### src/rtl/spmv_mac.sv
// Multi-channel sparse matrix-vector multiply-accumulate: per-channel product pipeline,
// row accumulation into a 2-entry result queue, and a round-robin result arbiter.
module spmv_mac #(
  parameter int unsigned channel_num = 4,
  parameter int unsigned val_bits    = 8,
  parameter int unsigned acc_bits    = 24,
  parameter int unsigned row_id_size = 16
) (
  input  logic                              clk,
  input  logic                              rst,
  input  logic [channel_num*val_bits-1:0]   vec,
  input  logic [channel_num-1:0]            vec_fifo_empty,
  output logic [channel_num-1:0]            vec_fifo_read,
  input  logic [channel_num*val_bits-1:0]   mat_val,
  input  logic [channel_num-1:0]            mat_last,
  input  logic [channel_num-1:0]            mat_fifo_empty,
  output logic [channel_num-1:0]            mat_fifo_read,
  output logic [acc_bits-1:0]               res,
  output logic [$clog2(channel_num)-1:0]    res_ch,
  output logic [row_id_size-1:0]            res_row,
  output logic                              res_valid,
  input  logic                              res_ready
);

  localparam int unsigned ChW = $clog2(channel_num);

  logic [channel_num-1:0] pop;
  logic [channel_num-1:0] nonempty;
  logic [acc_bits-1:0]    head_res [channel_num];
  logic [row_id_size-1:0] head_row [channel_num];

  logic [ChW-1:0] rr_ptr_q;
  logic [ChW-1:0] sel;
  logic           any_sel;
  logic           lock_q;
  logic [ChW-1:0] lock_ch_q;

  assign vec_fifo_read = pop;
  assign mat_fifo_read = pop;

  for (genvar c = 0; c < channel_num; c++) begin : g_ch
    logic signed [val_bits-1:0]   m_s;
    logic signed [val_bits-1:0]   v_s;
    logic signed [2*val_bits-1:0] p_s;
    logic [acc_bits-1:0]          prod;
    logic [1:0]                   n_last;
    logic                         credit;
    logic                         push;
    logic                         qpop;
    logic [acc_bits-1:0]          push_res;

    // dv_q marks that this channel's FIFO douts carry popped data this cycle
    logic                   dv_q;
    logic                   s1_valid_q;
    logic                   s1_last_q;
    logic [acc_bits-1:0]    s1_prod_q;
    logic [acc_bits-1:0]    acc_q;
    logic [row_id_size-1:0] row_q;
    logic [1:0]             occ_q;
    logic [acc_bits-1:0]    q_res_q [2];
    logic [row_id_size-1:0] q_row_q [2];

    assign m_s  = mat_val[c*val_bits +: val_bits];
    assign v_s  = vec[c*val_bits +: val_bits];
    assign p_s  = (2*val_bits)'(m_s) * (2*val_bits)'(v_s);
    assign prod = acc_bits'(p_s);

    // Reserve a queue slot for every row end already in flight before popping again
    assign n_last = {1'b0, dv_q & mat_last[c]} + {1'b0, s1_valid_q & s1_last_q};
    assign credit = (2'd2 - occ_q) > n_last;
    assign pop[c] = ~vec_fifo_empty[c] & ~mat_fifo_empty[c] & credit & ~rst;

    assign push     = s1_valid_q & s1_last_q;
    assign push_res = acc_q + s1_prod_q;
    assign qpop     = res_valid & res_ready & (sel == ChW'(c));

    assign nonempty[c] = (occ_q != 2'd0);
    assign head_res[c] = q_res_q[0];
    assign head_row[c] = q_row_q[0];

    always_ff @(posedge clk) begin
      if (rst) begin
        dv_q       <= 1'b0;
        s1_valid_q <= 1'b0;
        s1_last_q  <= 1'b0;
        s1_prod_q  <= '0;
        acc_q      <= '0;
        row_q      <= '0;
        occ_q      <= 2'd0;
        q_res_q[0] <= '0;
        q_res_q[1] <= '0;
        q_row_q[0] <= '0;
        q_row_q[1] <= '0;
      end else begin
        dv_q       <= pop[c];
        s1_valid_q <= dv_q;
        s1_last_q  <= mat_last[c];
        s1_prod_q  <= prod;

        if (s1_valid_q) begin
          if (s1_last_q) begin
            acc_q <= '0;
            row_q <= row_q + row_id_size'(1);
          end else begin
            acc_q <= push_res;
          end
        end

        case ({push, qpop})
          2'b10: begin
            if (occ_q == 2'd0) begin
              q_res_q[0] <= push_res;
              q_row_q[0] <= row_q;
            end else begin
              q_res_q[1] <= push_res;
              q_row_q[1] <= row_q;
            end
            occ_q <= occ_q + 2'd1;
          end
          2'b01: begin
            q_res_q[0] <= q_res_q[1];
            q_row_q[0] <= q_row_q[1];
            occ_q      <= occ_q - 2'd1;
          end
          2'b11: begin
            if (occ_q == 2'd1) begin
              q_res_q[0] <= push_res;
              q_row_q[0] <= row_q;
            end else begin
              q_res_q[0] <= q_res_q[1];
              q_row_q[0] <= q_row_q[1];
              q_res_q[1] <= push_res;
              q_row_q[1] <= row_q;
            end
          end
          default: ;
        endcase
      end
    end
  end

  // A stalled grant stays locked so a newly filled queue cannot preempt it
  always_comb begin
    int unsigned idx;
    idx     = 0;
    sel     = lock_ch_q;
    any_sel = 1'b0;
    if (lock_q) begin
      any_sel = 1'b1;
    end else begin
      for (int unsigned i = 1; i <= channel_num; i++) begin
        idx = (int'(rr_ptr_q) + i) % channel_num;
        if (!any_sel && nonempty[idx]) begin
          any_sel = 1'b1;
          sel     = ChW'(idx);
        end
      end
    end
  end

  assign res_valid = any_sel & ~rst;
  assign res       = head_res[sel];
  assign res_ch    = sel;
  assign res_row   = head_row[sel];

  always_ff @(posedge clk) begin
    if (rst) begin
      rr_ptr_q  <= ChW'(channel_num - 1);
      lock_q    <= 1'b0;
      lock_ch_q <= '0;
    end else begin
      lock_q    <= res_valid & ~res_ready;
      lock_ch_q <= sel;
      if (res_valid && res_ready) begin
        rr_ptr_q <= sel;
      end
    end
  end

endmodule

### config.mk
export PLATFORM = asap7
export DESIGN_NAME = spmv_mac
export DESIGN_NICKNAME = d
export VERILOG_FILES = /design/src/rtl/spmv_mac.sv
export SDC_FILE = /design/constraint.sdc
export NUM_CORES = 2
export LEC_CHECK = 0
export ABC_AREA = 1
export BUFFER_PORTS_ARGS = -buffer_cell BUFx2_ASAP7_75t_R
export CAP_MARGIN = 25
export CORE_UTILIZATION = 40
export CORNER = BC
export CTS_CLUSTER_SIZE = 40
export DETAILED_ROUTE_END_ITERATION = 8
export MAX_ROUTING_LAYER = M5
export SLEW_MARGIN = 10
export SYNTH_ARGS = -nofsm -noshare
export SYNTH_HDL_FRONTEND = slang
export SYNTH_SLANG_ARGS = --single-unit
### constraint.sdc
# times in ps, capacitances in fF
create_clock -name clk -period 400 [get_ports clk]
set_input_delay 40 -clock clk [delete_from_list [all_inputs] [get_ports clk]]
set_output_delay 40 -clock clk [all_outputs]
set_load 10 [all_outputs]
==> flow_results.org <==
** Timing
- Dividing the final minimum period by the clock period gives 1.100.
- The worst pin sits at a relative slew slack of 0.4140.
- Slew at the pin with the worst max-slew slack :: between 150 and 200 ps
- After layout, the worst setup slack is -39.82 ps.
- Final clock skew :: 12.68 ps
- Final-report setup violation count :: 40
- Hold violation total from the final report :: 0
- Hold Worst Slack :: about 7 ps
- The number of pins with negative max-slew slack in the final report came to 0.
- Time the final worst path needs with I/O delays and setup :: 439.8 ps
- Highest Clock Rate :: between 2000 and 2500 MHz
- Setup repair after global routing missed its margin :: true

** Routing
- Using the TritonRoute via totals, the vias-per-cell ratio works out to a little under 7.
- Total detailed-routing wirelength :: between 10000 and 15000 µm
- Post-detailed-route count of antenna-violating nets :: 0
- After detailed routing, the number of remaining DRC violations is 0.
- The first routing iteration left 860 violations.
- First-pass iteration count of the detailed router :: 4
- Detailed routing inserted a total of around 43000 vias.
- Per-cell routed wire length :: approximately 2.2 µm

** Worst hold path
- In this run the worst hold path is classified as primary input to flip-flop.
- The worst hold path terminates at g_ch[3].s1_last_q.
- Start point of the worst min-delay path :: mat_last[3]
- Hold path cells :: 6

** Synthesis
- Share of flip-flops with an asynchronous set or reset :: 0
- Number of nets in the synthesized netlist :: 5775
- Most used flip-flop cell after synthesis :: DFFHQNx1_ASAP7_75t_R
- Summed over all instances, the cell type with the most area after synthesis is DFFHQNx1_ASAP7_75t_R.
- Yosys synthesis warning count :: 1
- In this run the cell area of the synthesized design comes to about 630 µm².
- Of the post-synthesis cell area, the dominant cell type holds 0.2625.
- Post-Syn Area per Cell :: 0.1151 µm²
- By area the synthesized netlist is led by DFFHQNx1_ASAP7_75t_R, NAND2x1_ASAP7_75t_R, NOR2x1_ASAP7_75t_R.
- Unique cell type count in the Yosys netlist :: 44
- Of the synthesized area, sequential elements account for 0.2625.
- In this run, synthesis produced a sequential element count of between 500 and 600.
- Most common cell in the netlist :: INVx1_ASAP7_75t_R
- Synth top cells by count :: INVx1_ASAP7_75t_R, NAND2x1_ASAP7_75t_R, NOR2x1_ASAP7_75t_R, DFFHQNx1_ASAP7_75t_R, AND2x2_ASAP7_75t_R
- Synthesis handed over a netlist of between 5000 and 6000 instances.

** Floorplanning
- For this configuration, the core starts out at a cell density of 0.4040.
- The initialized floorplan defines 146 standard-cell rows.
- Area inside the core boundary :: 1565 µm²
- Die W :: between 40 and 50 µm
- The die is between 40 and 50 µm tall.
- Area enclosed by the die boundary :: around 1700 µm²
- Num ports :: 130

** Clock tree
- At the later pin of the worst-skew pair, clock insertion delay measures roughly 84 ps.
- Clk pin slew, worst setup/hold paths :: ~16 ps
- The clock net in this run drives a total of approximately 570 sinks.
- TritonCTS built the clock tree.
- The clock passes through at most 3 buffers.
- Root cell of the clock tree :: BUFx8_ASAP7_75t_R
- CTS built an H-tree with a depth of 1.
- TritonCTS Buffers :: 31

** Setup path
- Launch instance of the worst register-to-register path :: rr_ptr_q[0]
- CP peak stage delay :: roughly 44 ps
- FF-to-FF path depth :: 20
- In this run the worst path has a maximum fanout of 7.
- Ordered cell list for the critical path :: BUFx6f > INVx6 > AOI21x1 > OAI21x1 > NAND2x2 > BUFx6f > NOR2x2 > AOI21x1 > NAND2x1 > AOI21x1 > BUFx6f > NOR2x2 > BUFx6f > AO22x2 > AO21x2 > BUFx6f
- Worst Setup Start Kind :: flip-flop
- The setup check on the worst reg-to-reg path leaves a slack of ~8.5 ps.
- Critical path buffer and inverter count :: 6
- The slowest stage of the critical path belongs to the cell DFFHQNx1_ASAP7_75t_R.
- In this design, the largest share of critical-path delay is due to buffers and inverters.
- The worst register-to-register path ends at g_ch[3].q_row_q[0][16].
- Among the stages of the critical path, the cell type that occurs most often is BUFx6f_ASAP7_75t_R.
- The worst setup path is captured at an output pin.
- The critical path in this run is classified as flip-flop to output pin.
- Data required time of the critical path :: roughly 360 ps
- Data arrival time of the critical path :: about 400 ps

** Finish
- Layout cell share with drive strength beyond 1 :: 0.2919
- Layout Nets :: roughly 6000
- Layout overhead on the synthesized area :: 10.31%
- Filler Cell Count :: roughly 8100
- 0 antenna diodes ended up in the layout.

** Global route
- Pin count of the biggest net entering global routing :: 74
- Number of global-route vias before repair :: between 30000 and 40000
- Wire length of the first global-routing pass :: between 20000 and 25000 µm
- Total grt overflow :: 0
- Overall routing resource usage :: 0.1232

** Power and ir drop
- Leakage power summed over all cells :: approximately 470 nW
- Maximum resistive drop on vdd :: 0.01404 V
- For this design the ratio of total power to cell area is around 18000 nW/µm².

** Place
- Setup Slack @ Placement :: -52.01 ps
- Buffers placed on the I/O ports in this run total around 130.
- Detailed placement ended at an HPWL of about 11000 µm.
- Last weighted congestion value of the routability-driven placer :: ~0.65

** Outcome
- The final reports fail on setup timing.
- Run status :: finished with violations

** Run
- Count of max-cap constraint violations :: 0
## power by group
group          internal, mW  switching, mW
logic                  3.58           4.72
clock network         0.973          0.813
registers              2.57          0.207
total                  7.12           5.74
## what timing repair did
item	CTS	global route
setup buffers	31	9
pin swaps	24	4
resized for setup	167	22
gates cloned	7	0
setup endpoints to repair	40	171
hold buffers	56	0
endpoints found under the hold margin	20	0
## tightest hold or removal path: stages
cell and delay [ps]:
BUFx2_ASAP7_75t_R 11, BUFx2_ASAP7_75t_R 12, BUFx2_ASAP7_75t_R 13, INVx1_ASAP7_75t_R 7
BUFx2_ASAP7_75t_R 13, NOR2x1_ASAP7_75t_R 6
## per-layer routing
layer | vias to the layer above | wire (µm) | track usage
M1 | 17316 | - | -
M2 | 23919 | 6352 | 0.2565
M3 | 1669 | 6205 | 0.1770
M4 | 113 | 1141 | 0.02044
M5 | 0 | 150 | 0.008348
M6 | 0 | 0 | -
M7 | - | 0 | -
## state kept, by name (all words and copies together), names as in the netlist
signal / flops
g_ch.dv_q: 4
g_ch.s1_valid_q: 4
lock_q: 1
g_ch.occ_q: 8
g_ch.s1_prod_q: 64
g_ch.q_row_q: 128
rr_ptr_q: 2
g_ch.row_q: 64
g_ch.acc_q: 96
lock_ch_q: 2
g_ch.s1_last_q: 4
g_ch.q_res_q: 192
## worst max path at each step
stage / cells past startpoint / slack (ps) / endpoint / start
2_1_floorplan: 21 / -33 / g_ch[2].s1_prod_q[14] / vec[19]
3_5_place_dp: 19 / -52 / g_ch[1].s1_prod_q[15] / vec[11]
3_3_place_gp: 19 / -52 / g_ch[1].s1_prod_q[15] / vec[11]
5_1_grt: 16 / -57 / res_row[10] / rr_ptr_q[0]
4_1_cts: 15 / -38 / res[1] / rr_ptr_q[0]
6_report: 16 / -40 / res_row[11] / rr_ptr_q[0]
## cell usage in the layout (no fill, tap or decap), types with 8 or more instances in the layout
cell type             Yosys  final
AND2x2_ASAP7_75t_R      447    422
AND2x4_ASAP7_75t_R        0     25
AND3x1_ASAP7_75t_R      121    117
AND5x1_ASAP7_75t_R       10     10
AO21x1_ASAP7_75t_R      246    224
AO21x2_ASAP7_75t_R        0     22
AO22x1_ASAP7_75t_R      108     98
AO22x2_ASAP7_75t_R        0     10
AOI21x1_ASAP7_75t_R     312    312
AOI22x1_ASAP7_75t_R      34     34
BUFx16f_ASAP7_75t_R       0     28
BUFx2_ASAP7_75t_R       250    146
BUFx3_ASAP7_75t_R        17    383
BUFx6f_ASAP7_75t_R        8     93
DFFHQNx1_ASAP7_75t_R    569    561
DFFHQNx2_ASAP7_75t_R      0      8
FAx1_ASAP7_75t_R        204    204
INVx1_ASAP7_75t_R       964    950
INVx2_ASAP7_75t_R         5     14
INVx3_ASAP7_75t_R         2     10
MAJx2_ASAP7_75t_R        16     16
NAND2x1_ASAP7_75t_R     640    624
NAND2x2_ASAP7_75t_R       4     20
NAND3x1_ASAP7_75t_R      70     66
NOR2x1_ASAP7_75t_R      590    585
NOR2x2_ASAP7_75t_R        4      9
NOR3x1_ASAP7_75t_R       13     13
OA211x2_ASAP7_75t_R       8      8
OA21x2_ASAP7_75t_R      189    189
OAI21x1_ASAP7_75t_R     324    324
OR2x2_ASAP7_75t_R        27     27
OR4x1_ASAP7_75t_R        19     18
XNOR2x2_ASAP7_75t_R      50     50
XOR2x2_ASAP7_75t_R      194    194
## logic make-up after synthesis
| kind of cell | count (synthesis) | synth area share |
|---|---|---|
| simple gates | 1957 | 0.2832 |
| buf+inv | 1258 | 0.1038 |
| compound gates | 1244 | 0.2195 |
| flops | 569 | 0.2625 |
| xor+xnor | 244 | 0.06190 |
| fa+ha+maj | 220 | 0.06919 |
## cell type report
type	count	area, µm²	area share
clock buffer	46	13.36	0.01915
multi-input combinational	3665	404.5	0.5801
timing repair buffer	626	58.82	0.08435
inverter	971	42.97	0.06162
sequential	569	166.0	0.2381
tap	366	10.67	0.01531
clock inverter	11	0.9623	0.001380
## stage by stage
stage	power [mW]	setup TNS, ps	utilization	std cells	cell area [µm²]
2_1_floorplan	8.821	-212.4	-	5492	639.2
3_3_place_gp	10.34	-616.9	0.4281	6094	669.8
3_5_place_dp	10.36	-684.0	0.4281	6094	669.8
4_1_cts	12.82	-1420	0.4447	6245	695.8
5_1_grt	13.27	-2111	0.4457	6254	697.3
6_report	12.86	-1436	0.4457	6254	697.3
(Power assumes the default switching activity.)
